**src/rtl/n_bit_adder.sv**
```systemverilog
// Purpose: N-bit ripple-carry two's-complement adder, the accumulate datapath of the shift-add multipliers.
// Latency: answer is combinational (0 cycles); answer_q (and flags_q) follow 1 cycle later.
// Backpressure: none; the registers update on every rising clk edge with no enable or handshake.
// Optional carry/overflow flags are built when N_BIT_ADDER_FLAGS_EN is defined.
module n_bit_adder #(
  parameter int N = 17
) (
  input  logic         clk,
  input  logic         rst,
  input  logic [N-1:0] input1,
  input  logic [N-1:0] input2,
  output logic [N-1:0] answer,
`ifdef N_BIT_ADDER_FLAGS_EN
  output logic         carry_out,
  output logic         overflow,
  output logic [1:0]   flags_q,
`endif
  output logic [N-1:0] answer_q
);

  // Highest carry actually built: c[N] exists only when the flags consume it.
`ifdef N_BIT_ADDER_FLAGS_EN
  localparam int CTOP = N;
`else
  localparam int CTOP = N - 1;
`endif

  logic [CTOP:0] c;
  logic [N-1:0]  s;

  // Carry into bit 0 is always zero: this is a plain adder, not add-with-carry.
  assign c[0] = 1'b0;

  // Ripple chain: one full-adder cell per bit, carry feeding the next cell.
  for (genvar i = 0; i < N; i++) begin : g_fa
    logic p;
    assign p    = input1[i] ^ input2[i];
    assign s[i] = p ^ c[i];
    if (i < CTOP) begin : g_carry
      assign c[i+1] = (input1[i] & input2[i]) | (c[i] & p);
    end
  end

  // The multiplier samples this in the same cycle, so it bypasses the registers
  // and is never cleared by reset.
  assign answer = s;

  logic [N-1:0] answer_d;

  // Next value of the registered sum is simply the current combinational sum.
  always_comb begin
    answer_d = s;
  end

  // Registered sum for pipelined consumers; cleared asynchronously by rst.
  always_ff @(posedge clk or posedge rst) begin
    if (rst) begin
      answer_q <= '0;
    end else begin
      answer_q <= answer_d;
    end
  end

`ifdef N_BIT_ADDER_FLAGS_EN
  // Unsigned carry is the final carry; signed overflow is a carry mismatch
  // into and out of the sign bit.
  assign carry_out = c[N];
  assign overflow  = c[N] ^ c[N-1];

  logic [1:0] flags_d;

  // Flags are registered alongside the sum as {carry_out, overflow}.
  always_comb begin
    flags_d = {carry_out, overflow};
  end

  // Registered flags share the sum register's reset and timing.
  always_ff @(posedge clk or posedge rst) begin
    if (rst) begin
      flags_q <= 2'b00;
    end else begin
      flags_q <= flags_d;
    end
  end
`endif

endmodule

```
**config.mk**
```make
export PLATFORM = asap7
export DESIGN_NAME = n_bit_adder
export DESIGN_NICKNAME = d
export VERILOG_FILES = /design/src/rtl/n_bit_adder.sv
export SDC_FILE = /design/constraint.sdc
export NUM_CORES = 1
export LEC_CHECK = 0
export ABC_AREA = 1
export BUFFER_PORTS_ARGS = -buffer_cell BUFx2_ASAP7_75t_R
export CAP_MARGIN = 20
export CORE_MARGIN = 1.2
export CORE_UTILIZATION = 38
export CORNER = BC
export DETAILED_ROUTE_END_ITERATION = 8
export GPL_TIMING_DRIVEN = 0
export MAX_ROUTING_LAYER = M5
export PLACE_DENSITY = 0.73
export SLEW_MARGIN = 20
export SYNTH_ARGS = -nofsm -noshare
export SYNTH_HDL_FRONTEND = slang
export SYNTH_SLANG_ARGS = --single-unit
```
**constraint.sdc**
```tcl
# times in ps, capacitances in fF
create_clock -name clk -period 490 [get_ports clk]
set_input_delay 49 -clock clk [delete_from_list [all_inputs] [get_ports clk]]
set_output_delay 49 -clock clk [all_outputs]
set_load 0.5 [all_outputs]
```
**asap7_excerpts/config.mk**
```make
# Excerpt of asap7/config.mk
# A value set with ?= is a default, which the design's own settings replace.
export DONT_USE_CELLS          = *x1p*_ASAP7* *xp*_ASAP7*
export DONT_USE_CELLS          += SDF* ICG*
export IO_PLACER_H             ?= M4
export IO_PLACER_V             ?= M5
export PLACE_DENSITY ?= 0.60
export MIN_ROUTING_LAYER       ?= M2
export MIN_CLK_ROUTING_LAYER   ?= M4
export MAX_ROUTING_LAYER       ?= M7
```
**asap7_excerpts/tech.lef**
```lef
# Excerpt of asap7/lef/asap7_tech_1x_201209.lef
LAYER M1
  TYPE ROUTING ;
  DIRECTION VERTICAL ;
  PITCH 0.036 ;
  WIDTH 0.018 ;
END M1
LAYER M2
  TYPE ROUTING ;
  DIRECTION HORIZONTAL ;
  WIDTH 0.018 ;
  PITCH 0.045 0.036 ;
END M2
LAYER M3
  TYPE ROUTING ;
  DIRECTION VERTICAL ;
  PITCH 0.036 ;
  WIDTH 0.018 ;
END M3
LAYER M4
  TYPE ROUTING ;
  DIRECTION HORIZONTAL ;
  PITCH 0.048 ;
  WIDTH 0.024 ;
END M4
LAYER M5
  TYPE ROUTING ;
  DIRECTION VERTICAL ;
  PITCH 0.048 ;
  WIDTH 0.024 ;
END M5
LAYER M6
  TYPE ROUTING ;
  DIRECTION HORIZONTAL ;
  PITCH 0.064 ;
  WIDTH 0.032 ;
END M6
LAYER M7
  TYPE ROUTING ;
  DIRECTION VERTICAL ;
  PITCH 0.064 ;
  WIDTH 0.032 ;
  TYPE ROUTING ;
  DIRECTION VERTICAL ;
END M7
# Excerpt of asap7/lef/asap7sc7p5t_28_R_1x_220121a.lef
SITE asap7sc7p5t
  CLASS CORE ;
  SIZE 0.054 BY 0.270 ;
END asap7sc7p5t
```
**asap7_excerpts/setRC.tcl**
```tcl
# Excerpt of asap7/setRC.tcl
# kohm/um and fF/um, for estimates until the routed wires are extracted.
set_layer_rc -layer M2 -resistance 4.62311E-02 -capacitance 1.84542E-01
set_layer_rc -layer M3 -resistance 3.63251E-02 -capacitance 1.53955E-01
set_layer_rc -layer M4 -resistance 2.03083E-02 -capacitance 1.89434E-01
set_layer_rc -layer M5 -resistance 1.93005E-02 -capacitance 1.71593E-01
set_layer_rc -layer M6 -resistance 1.18619E-02 -capacitance 1.76146E-01
set_layer_rc -layer M7 -resistance 1.25311E-02 -capacitance 1.47030E-01
set_wire_rc -signal -resistance 3.23151E-02 -capacitance 1.73323E-01
set_wire_rc -clock -resistance 5.13971E-02 -capacitance 1.44549E-01
```
**asap7_excerpts/cells.lib**
```liberty
/* An excerpt, not the whole library; the values are those that the flow read. Cells: for some kinds
   of gate, the type with the most instances after synthesis of the first run. Some cells of the
   worst setup path after synthesis of the first run are included. Some of that path's arcs have
   their delay table, with only the index points near the path's slews and loads. Of an arc's
   conditions, only those that set its delay on the path are kept. The other tables are samples, cut
   to their first index points. Units and nominal conditions, the same in each file, are given once.
   Everything else is left out. */
/* asap7/lib/NLDM/asap7sc7p5t_INVBUF_RVT_FF_nldm_220122.lib.gz */
library (asap7sc7p5t_INVBUF_RVT_FF_nldm_211120) {
  delay_model : table_lookup;
  capacitive_load_unit (1,ff);
  leakage_power_unit : "1pW";
  time_unit : "1ps";
  voltage_unit : "1V";
  nom_temperature : 0;
  nom_voltage : 0.77;
  operating_conditions (PVT_0P77V_0C) {
    process : 1;
    temperature : 0;
    voltage : 0.77;
  }
  lu_table_template (delay_template_7x7_x1) {
    variable_1 : input_net_transition;
    variable_2 : total_output_net_capacitance;
  }
  cell (INVx1_ASAP7_75t_R) {
    area : 0.04374;
    leakage_power () {
      value : 32.6162;
    }
    pin (Y) {
      direction : output;
      function : "!A";
      timing () {
        related_pin : "A";
        timing_sense : negative_unate;
        timing_type : combinational;
        cell_fall (delay_template_7x7_x1) {
          index_1 ("20, 40");
          index_2 ("1.44, 2.88");
          values ( \
            "10.1602, 14.3589", \
            "13.0167, 18.6943" \
          );
        }
      }
    }
    pin (A) {
      direction : input;
      capacitance : 0.683716;
      rise_capacitance : 0.683678;
      fall_capacitance : 0.683716;
    }
  }
}
/* asap7/lib/NLDM/asap7sc7p5t_SIMPLE_RVT_FF_nldm_211120.lib.gz */
library (asap7sc7p5t_SIMPLE_RVT_FF_nldm_250407) {
  lu_table_template (delay_template_7x7) {
    variable_1 : input_net_transition;
    variable_2 : total_output_net_capacitance;
  }
  cell (AND2x2_ASAP7_75t_R) {
    area : 0.08748;
    pin (Y) {
      direction : output;
      function : "(A * B)";
      timing () {
        related_pin : "A";
        timing_sense : positive_unate;
        timing_type : combinational;
        cell_fall (delay_template_7x7) {
          index_1 ("5, 10");
          index_2 ("1.44, 2.88");
          values ( \
            "14.7889, 17.0451", \
            "16.4898, 18.7461" \
          );
        }
      }
    }
    pin (A) {
      direction : input;
      capacitance : 0.565527;
      rise_capacitance : 0.565527;
      fall_capacitance : 0.554236;
    }
    pin (B) {
      direction : input;
      capacitance : 0.577011;
      rise_capacitance : 0.576139;
      fall_capacitance : 0.577011;
    }
  }
  cell (FAx1_ASAP7_75t_R) {
    area : 0.20412;
    cell_leakage_power : 145.43;
    leakage_power () {
      value : 145.43;
    }
    pin (CON) {
      direction : output;
      function : "(!A * !B) + (!A * !CI) + (!B * !CI)";
      timing () {
        related_pin : "CI";
        timing_sense : negative_unate;
        timing_type : combinational;
        when : "(A * !B)";
        cell_fall (delay_template_7x7) {
          index_1 ("20, 40");
          index_2 ("0.72, 1.44, 2.88");
          values ( \
            "15.3452, 18.5059, 24.4997", \
            "19.2568, 23.4233, 30.4684" \
          );
        }
      }
      timing () {
        related_pin : "CI";
        timing_sense : negative_unate;
        timing_type : combinational;
        when : "(!A * B)";
        cell_rise (delay_template_7x7) {
          index_1 ("5, 10, 20, 40");
          index_2 ("0.72, 1.44, 2.88");
          values ( \
            "13.4748, 17.357, 24.9282", \
            "14.9002, 18.8075, 26.4331", \
            "17.9819, 21.8717, 29.5052", \
            "23.0376, 27.7676, 35.8551" \
          );
        }
      }
    }
    pin (SN) {
      direction : output;
      function : "(A * B * !CI) + (A * !B * CI) + (!A * B * CI) + (!A * !B * !CI)";
    }
    pin (A) {
      direction : input;
      capacitance : 2.04328;
      rise_capacitance : 2.04328;
      fall_capacitance : 2.0414;
    }
    pin (B) {
      direction : input;
      capacitance : 2.24198;
      rise_capacitance : 2.23871;
      fall_capacitance : 2.24198;
    }
    pin (CI) {
      direction : input;
      capacitance : 1.65129;
      rise_capacitance : 1.64904;
      fall_capacitance : 1.65129;
    }
  }
  cell (XOR2x1_ASAP7_75t_R) {
    area : 0.17496;
    cell_leakage_power : 156.966;
    leakage_power () {
      value : 156.966;
    }
    pin (Y) {
      direction : output;
      function : "(A * !B) + (!A * B)";
      timing () {
        related_pin : "B";
        timing_sense : positive_unate;
        timing_type : combinational;
        when : "!A";
        cell_fall (delay_template_7x7) {
          index_1 ("20, 40");
          index_2 ("0.72, 1.44");
          values ( \
            "20.2538, 21.6601", \
            "25.0062, 26.4645" \
          );
        }
      }
    }
    pin (A) {
      direction : input;
      capacitance : 1.70045;
      rise_capacitance : 1.70045;
      fall_capacitance : 1.6877;
    }
    pin (B) {
      direction : input;
      capacitance : 1.69692;
      rise_capacitance : 1.69692;
      fall_capacitance : 1.63552;
    }
  }
}
/* asap7/lib/NLDM/asap7sc7p5t_SEQ_RVT_FF_nldm_220123.lib */
library (asap7sc7p5t_SEQ_RVT_FF_nldm_220123) {
  power_lut_template (passive_power_template_7x1) {
    variable_1 : input_transition_time;
  }
  cell (DFFASRHQNx1_ASAP7_75t_R) {
    area : 0.37908;
    leakage_power () {
      value : 190.671;
    }
    pin (QN) {
      direction : output;
      function : "IQN";
    }
    pin (CLK) {
      direction : input;
      capacitance : 0.503152;
      rise_capacitance : 0.503152;
      fall_capacitance : 0.502958;
      internal_power () {
        when : "(!D * !RESETN * !SETN * !QN)";
        rise_power (passive_power_template_7x1) {
          index_1 ("5, 10, 20");
          values ( \
            "0.3345, 0.32966, 0.324972" \
          );
        }
      }
    }
    pin (D) {
      direction : input;
      capacitance : 0.623429;
      rise_capacitance : 0.623429;
      fall_capacitance : 0.620511;
    }
    pin (RESETN) {
      direction : input;
      capacitance : 0.802909;
      rise_capacitance : 0.802909;
      fall_capacitance : 0.800303;
    }
    pin (SETN) {
      direction : input;
      capacitance : 1.16446;
      rise_capacitance : 1.16211;
      fall_capacitance : 1.16446;
    }
    ff (IQN,IQNN) {
      clear : "!SETN";
      clocked_on : "CLK";
      next_state : "!D";
      preset : "!RESETN";
    }
  }
}
```
After elaboration in Yosys (flattened, before gate mapping)
Index checks and enable logic that the tools add are counted.
Widths: inputs -> output; s select.
{"block": "totals", "out_inout_bits": 34, "input_bits": 36, "wordCells": 80, "ff_bits": 17}
{"block": "op_classes", "bitwise_logic": 79}
{"cell": "$xor 1x1->1", "n": 33}
{"cell": "$and 1x1->1", "n": 31}
{"cell": "$or 1x1->1", "n": 15}

Longest topological paths before layout
Gate-level depths: netlist of the first run.
{"block": "depth", "ltp_word": 32, "depth_mapped": 30}

Worst setup path after synthesis of the first run
No wires, ideal clock.
{"block": "synth_path", "path_kind": "in2out", "start": "in input1[0]", "end": "out answer[16]", "cell_stages": 30, "slack_ps": -46.3, "n_path_buf": 0, "t_arrival_ps": 487.3, "path_cell_list": "AND2x2 FAx1 INVx1 FAx1 INVx1 FAx1 INVx1 FAx1 INVx1 FAx1 INVx1 FAx1 INVx1 FAx1 INVx1 FAx1 INVx1 FAx1 INVx1 FAx1 INVx1 FAx1 INVx1 FAx1 INVx1 FAx1 INVx1 FAx1 FAx1 XOR2x1"}
{"block": "synth_between", "elab_chain_len": 32}
{"element": "start: declaration", "line_no": "10", "rtl": "input logic [N-1:0] input1,"}
{"element": "$and 1x1->1 (2 in a row)", "line_no": "40", "rtl": "assign c[i+1] = (input1[i] & input2[i]) | (c[i] & p);"}
{"element": "$or 1x1->1", "line_no": "40"}
{"element": "$and 1x1->1", "line_no": "40"}
{"element": "$or 1x1->1", "line_no": "40"}
{"element": "$and 1x1->1", "line_no": "40"}
{"element": "$or 1x1->1", "line_no": "40"}
{"element": "$and 1x1->1", "line_no": "40"}
{"element": "$or 1x1->1", "line_no": "40"}
{"element": "[15 not listed]"}
{"element": "$or 1x1->1", "line_no": "40"}
{"element": "$and 1x1->1", "line_no": "40"}
{"element": "$or 1x1->1", "line_no": "40"}
{"element": "$and 1x1->1", "line_no": "40"}
{"element": "$or 1x1->1", "line_no": "40"}
{"element": "$and 1x1->1", "line_no": "40"}
{"element": "$or 1x1->1", "line_no": "40"}
{"element": "$xor 1x1->1", "line_no": "38", "rtl": "assign s[i] = p ^ c[i];"}
{"element": "end: declaration", "line_no": "12", "rtl": "output logic [N-1:0] answer,"}
Every way passes these cells.

Worst setup path after layout of the first run
{"block": "layout_path", "start": "in input1[0]", "end": "out answer[15]"}
{"block": "layout_between", "elab_chain_len": 30}
{"element": "$and 1x1->1 (2 in a row)", "line_no": "40"}
{"element": "$or 1x1->1", "line_no": "40"}
{"element": "$and 1x1->1", "line_no": "40"}
{"element": "$or 1x1->1", "line_no": "40"}
{"element": "$and 1x1->1", "line_no": "40"}
{"element": "$or 1x1->1", "line_no": "40"}
{"element": "$and 1x1->1", "line_no": "40"}
{"element": "$or 1x1->1", "line_no": "40"}
{"element": "[13 not listed]"}
{"element": "$or 1x1->1", "line_no": "40"}
{"element": "$and 1x1->1", "line_no": "40"}
{"element": "$or 1x1->1", "line_no": "40"}
{"element": "$and 1x1->1", "line_no": "40"}
{"element": "$or 1x1->1", "line_no": "40"}
{"element": "$and 1x1->1", "line_no": "40"}
{"element": "$or 1x1->1", "line_no": "40"}
{"element": "$xor 1x1->1", "line_no": "38"}
Every way passes these cells.

Cells and area after synthesis of the first run, for the excerpt's cell types
{"lib_cell": "INVx1", "n": 47, "area_um2": 2.056}
{"lib_cell": "DFFASRHQNx1", "n": 17, "area_um2": 6.444}
{"lib_cell": "FAx1", "n": 15, "area_um2": 3.062}
{"lib_cell": "XOR2x1", "n": 2, "area_um2": 0.350}
{"lib_cell": "AND2x2", "n": 1, "area_um2": 0.087}
{"lib_cell": "other types (3)", "n": 3, "area_um2": 0.277}
{"lib_cell": "all cells", "n": 85, "area_um2": 12.276}

Cell delays on the worst setup path before layout of the first run
No wires, ideal clock.
{"block": "synth_launch", "path_kind": "in2out", "input_arrival_ps": 49.0}
{"lib_cell": "AND2x2", "pins": "A -> Y", "edges": "fall -> fall", "input_slew_ps": 0.0, "load_fF": 1.65, "arc_delay_ps": 13.4, "out_arrival_ps": 62.4}
{"lib_cell": "FAx1", "pins": "CI -> CON", "edges": "fall -> rise", "input_slew_ps": 7.8, "load_fF": 0.68, "arc_delay_ps": 14.1, "out_arrival_ps": 76.5}
{"lib_cell": "INVx1", "pins": "A -> Y", "edges": "rise -> fall", "input_slew_ps": 24.6, "load_fF": 1.65, "arc_delay_ps": 11.5, "out_arrival_ps": 88.0}
{"lib_cell": "FAx1", "pins": "CI -> CON", "edges": "fall -> rise", "input_slew_ps": 14.0, "load_fF": 0.68, "arc_delay_ps": 15.9, "out_arrival_ps": 103.9}
{"lib_cell": "INVx1", "pins": "A -> Y", "edges": "rise -> fall", "input_slew_ps": 25.6, "load_fF": 1.65, "arc_delay_ps": 11.6, "out_arrival_ps": 115.5}
{"lib_cell": "FAx1", "pins": "CI -> CON", "edges": "fall -> rise", "input_slew_ps": 14.2, "load_fF": 0.68, "arc_delay_ps": 16.0, "out_arrival_ps": 131.5}
{"lib_cell": "INVx1", "pins": "A -> Y", "edges": "rise -> fall", "input_slew_ps": 25.6, "load_fF": 1.65, "arc_delay_ps": 11.6, "out_arrival_ps": 143.2}
{"lib_cell": "FAx1", "pins": "CI -> CON", "edges": "fall -> rise", "input_slew_ps": 14.2, "load_fF": 0.68, "arc_delay_ps": 16.0, "out_arrival_ps": 159.2}
{"lib_cell": "INVx1", "pins": "A -> Y", "edges": "rise -> fall", "input_slew_ps": 25.6, "load_fF": 1.65, "arc_delay_ps": 11.6, "out_arrival_ps": 170.8}
{"lib_cell": "FAx1", "pins": "CI -> CON", "edges": "fall -> rise", "input_slew_ps": 14.2, "load_fF": 0.68, "arc_delay_ps": 16.0, "out_arrival_ps": 186.8}
{"lib_cell": "INVx1", "pins": "A -> Y", "edges": "rise -> fall", "input_slew_ps": 25.6, "load_fF": 1.65, "arc_delay_ps": 11.6, "out_arrival_ps": 198.4}
{"lib_cell": "FAx1", "pins": "CI -> CON", "edges": "fall -> rise", "input_slew_ps": 14.2, "load_fF": 0.68, "arc_delay_ps": 16.0, "out_arrival_ps": 214.4}
{"lib_cell": "[6 not listed]"}
{"lib_cell": "INVx1", "pins": "A -> Y", "edges": "rise -> fall", "input_slew_ps": 25.6, "load_fF": 1.65, "arc_delay_ps": 11.6, "out_arrival_ps": 308.9}
{"lib_cell": "FAx1", "pins": "CI -> CON", "edges": "fall -> rise", "input_slew_ps": 14.2, "load_fF": 0.68, "arc_delay_ps": 16.0, "out_arrival_ps": 324.9}
{"lib_cell": "INVx1", "pins": "A -> Y", "edges": "rise -> fall", "input_slew_ps": 25.6, "load_fF": 1.65, "arc_delay_ps": 11.6, "out_arrival_ps": 336.6}
{"lib_cell": "FAx1", "pins": "CI -> CON", "edges": "fall -> rise", "input_slew_ps": 14.2, "load_fF": 0.68, "arc_delay_ps": 16.0, "out_arrival_ps": 352.6}
{"lib_cell": "INVx1", "pins": "A -> Y", "edges": "rise -> fall", "input_slew_ps": 25.6, "load_fF": 1.65, "arc_delay_ps": 11.6, "out_arrival_ps": 364.2}
{"lib_cell": "FAx1", "pins": "CI -> CON", "edges": "fall -> rise", "input_slew_ps": 14.2, "load_fF": 0.68, "arc_delay_ps": 16.0, "out_arrival_ps": 380.2}
{"lib_cell": "INVx1", "pins": "A -> Y", "edges": "rise -> fall", "input_slew_ps": 25.6, "load_fF": 1.65, "arc_delay_ps": 11.6, "out_arrival_ps": 391.8}
{"lib_cell": "FAx1", "pins": "CI -> CON", "edges": "fall -> rise", "input_slew_ps": 14.2, "load_fF": 0.68, "arc_delay_ps": 16.0, "out_arrival_ps": 407.8}
{"lib_cell": "INVx1", "pins": "A -> Y", "edges": "rise -> fall", "input_slew_ps": 25.6, "load_fF": 1.65, "arc_delay_ps": 11.6, "out_arrival_ps": 419.5}
{"lib_cell": "FAx1", "pins": "CI -> CON", "edges": "fall -> rise", "input_slew_ps": 14.2, "load_fF": 1.65, "arc_delay_ps": 21.2, "out_arrival_ps": 440.7}
{"lib_cell": "FAx1", "pins": "CI -> CON", "edges": "rise -> fall", "input_slew_ps": 34.9, "load_fF": 1.64, "arc_delay_ps": 23.1, "out_arrival_ps": 463.7}
{"lib_cell": "XOR2x1", "pins": "B -> Y", "edges": "fall -> fall", "input_slew_ps": 30.6, "load_fF": 1.12, "arc_delay_ps": 23.6, "out_arrival_ps": 487.3}
{"block": "synth_capture", "t_arrival_ps": 487.3, "required_ps": 441.0, "slack_ps": -46.3}

==> impl_summary.txt, run 1 <==
----------------------------------------------------
[Outcome]
  Result of the run ... finished with violations
  Violations in the final reports ... setup timing

[Clock tree]
  Number of H-tree levels ... 1
  TritonCTS clock tree ... done
  Clock transition at path regs ... around 21 ps
  Number of CTS-inserted buffers ... 3
  Bufs on Longest Clock Path ... 2
  Root buf cell ... BUFx2
  Clock sinks ... 17
  Number of buffers inserted by hold repair at cts ... 0

[Timing]
  Max_slew headroom ... 0.676
  Setup slack of the critical path after layout ... -97.4 ps
  Slew at the pin closest to its max-slew limit ... approximately 100 ps
  Final number of hold-violating endpoints ... 0
  Finish-stage setup viols ... 8
  Setup repair after global routing missed its margin ... true
  Minimum hold slack ... between 30 and 40 ps
  Ratio of final minimum period to clock period ... 1.20
  Final max-slew violation count ... 0
  Final period demand of the worst path ... 587 ps
  Maximum frequency from static timing analysis ... 1700 MHz

[Place]
  DPL Wire Length ... 265 um
  DP Worst Slack ... -105 ps
  Number of placed cells counting well taps ... 210
  Count of buffers from port buffering ... 69
  Routability-driven placement congestion ratio ... just over 0.6
  Placement-stage cell area ... between 15 and 20 um^2

[Critical path]
  CP Data Required Time ... 441 ps
  Cell repeated most along the worst path ... FAx1
  Arrival @ worst endpoint ... 538 ps
  Crit-path max cell delay ... 44 ps
  Standard cell with the maximum stage delay on the critical path ... FAx1
  Critical setup path kind ... input pin to primary output
  Largest fanout of any net on the critical path ... 2
  Nature of the critical path startpoint ... input pin
  Crit. End Element ... primary output

[Drt]
  DRC violations left ... 0
  DR pass1 iterations ... 2
  DR WL/cell ... between 1 and 1.5 um
  Detailed Route Iter0 Violations ... 3
  Number of nets with antenna violations after detailed routing ... 0
  Final wirelength ... 295 um
  Total via count after detailed routing ... approximately 950
  Vias per std cell ... ~4.3

[Synth]
  Mapped cell area ... between 10 and 15 um^2
  Post-Syn Area per Cell ... approximately 0.14 um^2
  Synth Instances ... 85
  Largest area contributor in the netlist ... DFFASRHQNx1
  Synth Register Bits ... 17
  Share of synthesized area occupied by flip-flops and latches ... 0.525
  Library cell with the highest instance count after synthesis ... INVx1
  Synth top area share ... 0.525
  Largest cells by area after synthesis ... DFFASRHQNx1 52%, FAx1 25%, INVx1 17%, XOR2x1 2.9%, XOR2x2 1.3%
  Asr flop ratio synth ... 1.00
  Primary FF master, synth ... DFFASRHQNx1
  Synth cell count leaders ... 47 x INVx1, 17 x DFFASRHQNx1, 15 x FAx1
  Total number of yosys warnings ... 1
  Unique cell type count in the Yosys netlist ... 8

[Cells and area]
  Final #Nets ... about 230
  Final standard cell area without fillers ... 20.5 um^2
  Ratio of cells with drive above 1 in the final layout ... 0.464
  Max reg flops ... 17
  Number of diodes added for antenna fixing ... 0
  Final std cells w/o fill ... 221
  Fill count ... ~190
  Register bank with the most flops ... answer_q
  Registers with the most flip-flops ... answer_q (17)
  Area grow syn2layout ... 66.6%

[Min path]
  Type of the most critical hold path ... input pin to register

[Power]
  Part of the total power dissipated in sequential elements ... 0.391
  P_leak ... around 0.0097 uW
  IR drop worst, VDD ... a little under 4000 uV
  Power share of the combinational group ... 0.439
  Total power density per cell area ... between 7000 and 8000 mW/mm^2
  Net switching power ... roughly 48 uW
  Int Pwr ... about 110 uW
  Portion of total power attributed to the clock network ... 0.170
  Post-route total power ... roughly 160 uW
  Switching share of total power ... 0.304

[Global route]
  Vias in the first global route ... ~1200
  Gr usage total ... 0.0812
  Maximum number of pins on one net before global-route repair ... 18
  Grt ovf ... 0
  Wire length of the first global-routing pass ... approximately 520 um

[Floorplanning]
  Floorplan Core Area ... about 30 um^2
  Die area ... ~65 um^2
  Initial standard-cell utilization of the core ... 0.405
  Ports placed on the boundary ... 70
  Width of the die ... 8.08 um
  Die outline height ... roughly 8.1 um
  Num rows ... 20

[Run]
  Number of maximum-capacitance constraint violations ... 0

----------------------------------------------------
[cell families after synthesis]
family	Yosys count	synth area share
fa+ha+maj	15	0.249
simple gates	1	0.00713
other cells	1	0.00356
xor+xnor	3	0.0416
flops	17	0.525
buf+inv	48	0.173
[worst max-delay path: cells and delay by family]
kind / cells / cell delay, ps
adders and majority gates: 15 / 285
buffers and inverters: 15 / 187
and+or+nand+nor: 1 / 13
[final timing paths]
kind / startpoint / end / slack (ps) / depth (start not counted)
max in group asynchronous: rst / answer_q[14] / 434 / 2
hold / removal: input2[0] / answer_q[0] / 31 / 2
min in group asynchronous: rst / answer_q[9] / 36 / 2
setup / recovery: input1[0] / answer[15] / -97 / 31
[per-stage QoR]
stage | setup TNS [ps] | utilization
final | -357 | 0.675
after CTS | -446 | 0.700
after global routing | -628 | 0.675
after floorplan | -115 | -
after global placement | -394 | 0.634
after detailed placement | -479 | 0.634
[per-layer routing]
layer,global-route usage,vias up,routed length [um]
M7,-,-,0
M6,-,0,0
M5,0.0381,0,33
M4,0.0360,34,32
M3,0.130,88,138
M2,0.102,483,90
M1,-,348,-
[power groups by stage]
stage | Combinational (uW) | Clock [uW] | Sequential (uW)
after floorplan | 26.8 | 0 | 63.2
after global placement | 61.2 | 0 | 63.3
after detailed placement | 62.0 | 0 | 63.5
after CTS | 78.7 | 27.3 | 62.1
after global routing | 74.8 | 28.8 | 62.5
final | 69.5 | 26.9 | 62.0
[cells in the final DEF (no fill, tap or decap)]
cell         instances
FAx1                15
XOR2x2               2
BUFx6f               1
BUFx12f              1
BUFx3               12
AND2x4               1
XOR2x1               1
DFFASRHQNx1         17
BUFx2               67
TIEHIx1             17
INVx1               47
[area by class of cell]
cell class                      count  area [um^2]  area share
Buffer                              1       0.0729     0.00356
Clock buffer                        4        0.292      0.0143
Inverter                           47         2.06       0.100
Multi-Input combinational cell     19         3.70       0.181
Sequential cell                    17         6.44       0.315
Tap cell                           40         1.17      0.0570
Tie cell                           17        0.744      0.0364
Timing Repair Buffer               76         5.98       0.292
[timing repair]
item,4_1_cts,5_1_grt
endpoints found under the hold margin,0,0
setup buffers,16,1
pin swaps,0,1
gates resized for setup,12,1
endpoints found under the setup margin,7,10
cloned,0,0
Power figures use the tool's default switching activity.
==> run 2: changes to the inputs <==
--- a/config.mk
+++ b/config.mk
@@ -15,6 +15,7 @@
 export GPL_TIMING_DRIVEN = 0
 export MAX_ROUTING_LAYER = M5
 export PLACE_DENSITY = 0.73
+export SETUP_SLACK_MARGIN = 2.0
 export SLEW_MARGIN = 20
 export SYNTH_ARGS = -nofsm -noshare
 export SYNTH_HDL_FRONTEND = slang
==> run 2 against run 1 <==
Combinational power is 1% lower. Worst hold slack unchanged. Highest routed layer unchanged. Non-clock buffer count down 1. First-iteration DRC count rose by 130%. The run still ends with setup timing unresolved.
==> impl_summary.txt, run 2 (same netlist as run 1, synthesis figures left out) <==
----------------------------------------------------
[Outcome]
  Result of the run ... finished with violations
  Violations in the final reports ... setup timing

[Timing]
  Final number of hold-violating endpoints ... 0
  Final period demand of the worst path ... 587 ps
  Minimum hold slack ... ~31 ps
  Final max-slew violation count ... 0
  Slew at the pin closest to its max-slew limit ... just over 100 ps
  Finish-stage setup viols ... 8
  Setup tns final ... -354 ps
  Ratio of final minimum period to clock period ... 1.20
  Setup repair after global routing missed its margin ... true
  Maximum frequency from static timing analysis ... ~1700 MHz
  Max_slew headroom ... 0.676
  Setup slack of the critical path after layout ... -97.0 ps

[Drt]
  Total via count after detailed routing ... between 900 and 1000
  Detailed Route Iter0 Violations ... 7
  DRC violations left ... 0
  Number of nets with antenna violations after detailed routing ... 0
  Vias per std cell ... approximately 4.3
  DR WL/cell ... between 1 and 1.5 um
  Final wirelength ... ~300 um
  DR pass1 iterations ... 2

[Floorplanning]
  Ports placed on the boundary ... 70
  Initial standard-cell utilization of the core ... 0.405
  Die area ... between 60 and 70 um^2
  Width of the die ... 8.08 um
  Die outline height ... roughly 8.1 um
  Num rows ... 20
  Floorplan Core Area ... 30.3 um^2

[Critical path]
  Largest fanout of any net on the critical path ... 2
  Crit-path max cell delay ... approximately 44 ps
  Critical setup path kind ... input pin to primary output
  Nature of the critical path startpoint ... input pin
  Arrival @ worst endpoint ... 538 ps
  Start point of the critical path ... input1[0]
  CP Data Required Time ... 441 ps
  Standard cell with the maximum stage delay on the critical path ... FAx1
  Worst setup path end ... answer[15]
  Cell repeated most along the worst path ... FAx1
  Crit. End Element ... primary output

[Cells and area]
  Most frequent standard cell in the layout excluding fill and tap cells ... BUFx2
  Final #Nets ... 232
  Fill count ... between 150 and 200
  Multi-input combinational cell area ... between 3 and 4 um^2
  Final standard cell area without fillers ... around 20 um^2
  Register bank with the most flops ... answer_q
  Number of diodes added for antenna fixing ... 0
  Area grow syn2layout ... 65.9%
  Ratio of cells with drive above 1 in the final layout ... 0.461
  Final standard cell utilization of the core ... 0.672
  Registers with the most flip-flops ... answer_q (17)
  Max reg flops ... 17
  Storage element area ... ~6.4 um^2
  Commonest cells after routing, fill and taps aside ... 67 x BUFx2, 47 x INVx1, 17 x DFFASRHQNx1, 17 x TIEHIx1, 15 x FAx1

[Power]
  Power share of the combinational group ... 0.435
  Total power density per cell area ... between 7000 and 8000 mW/mm^2
  Switching share of total power ... 0.305
  Int Pwr ... ~110 uW
  Net switching power ... around 48 uW
  IR drop worst, VDD ... between 3000 and 4000 uV
  Post-route total power ... 157 uW
  P_leak ... approximately 0.0097 uW
  Part of the total power dissipated in sequential elements ... 0.394
  Portion of total power attributed to the clock network ... 0.171

[Clock tree]
  TritonCTS clock tree ... done
  Clock sinks ... 17
  Clock transition at path regs ... ~21 ps
  Number of H-tree levels ... 1
  Root buf cell ... BUFx2
  Number of CTS-inserted buffers ... 3
  Bufs on Longest Clock Path ... 2

[Global route]
  Grt ovf ... 0
  GRT M2 Usage ... 0.102
  Maximum number of pins on one net before global-route repair ... 18
  Gr usage total ... 0.0805
  Wire length of the first global-routing pass ... ~510 um
  Peak-usage layer in the global routing report ... M3
  Vias in the first global route ... approximately 1200
  GRT M4 Usage ... 0.0360
  GR Util M3 ... 0.128

[Min path]
  Type of the most critical hold path ... input pin to register
  Worst Min Path Start ... input2[0]

[Place]
  Placement-stage cell area ... 19.2 um^2
  DPL Wire Length ... 265 um
  Count of buffers from port buffering ... slightly below 70
  Routability-driven placement congestion ratio ... 0.605

[Run]
  Number of maximum-capacitance constraint violations ... 0

----------------------------------------------------
[run 2: cell types whose count changed in the layout (fill, tap and decap cells not counted), sizes merged]
| cell | previous run | this run |
|---|---|---|
| BUF | 81 | 80 |
[run 2: area by class of cell]
cell class | count | share of cell area
plain buffers | 1 | 0.00358
inverters | 47 | 0.101
clock buffers | 4 | 0.0143
repair buffers | 75 | 0.289
tie cells | 17 | 0.0365
multi-input cells | 19 | 0.182
well taps | 40 | 0.0573
flip-flops and latches | 17 | 0.316
[run 2: critical path, delay by kind of cell]
| kind | cells | cell delay (ps) |
|---|---|---|
| fa+ha+maj | 15 | 285 |
| buf+inv | 15 | 187 |
| simple gates | 1 | 13 |
[run 2: worst min path at each step]
| stage | endpoint | cells past startpoint |
|---|---|---|
| global route | answer_q[0] | 2 |
| finish | answer_q[0] | 2 |
| detailed placement | answer_q[16] | 3 |
| global placement | answer_q[16] | 3 |
| floorplan | answer_q[16] | 2 |
| CTS | answer_q[0] | 2 |
[run 2: power by group through the flow]
stage                     registers, uW  clock network (uW)  logic (uW)
after floorplan                    63.2                   0        26.8
after global placement             63.3                   0        61.2
after detailed placement           63.5                   0        62.0
after CTS                          62.1                27.3        77.7
after global routing               62.5                28.8        73.7
final                              62.0                26.9        68.5
[run 2: per-stage QoR]
stage,instances,setup slack (ps)
after floorplan,101,-43.9
after global placement,210,-93.8
after detailed placement,210,-105
after CTS,229,-100
after global routing,220,-132
final,220,-97.0
[run 2: timing repair]
action | 4_1_cts | 5_1_grt
hold buffers | 0 | 0
gates resized for setup | 12 | 1
setup buffers | 16 | 1
pin swaps | 0 | 1
setup endpoints to repair | 8 | 10
[run 2: per-layer routing]
metal,vias to the layer above,routed length (um)
M4,34,32
M2,477,91
M3,88,138
M5,0,33
M6,0,0
M1,346,-
M7,-,0
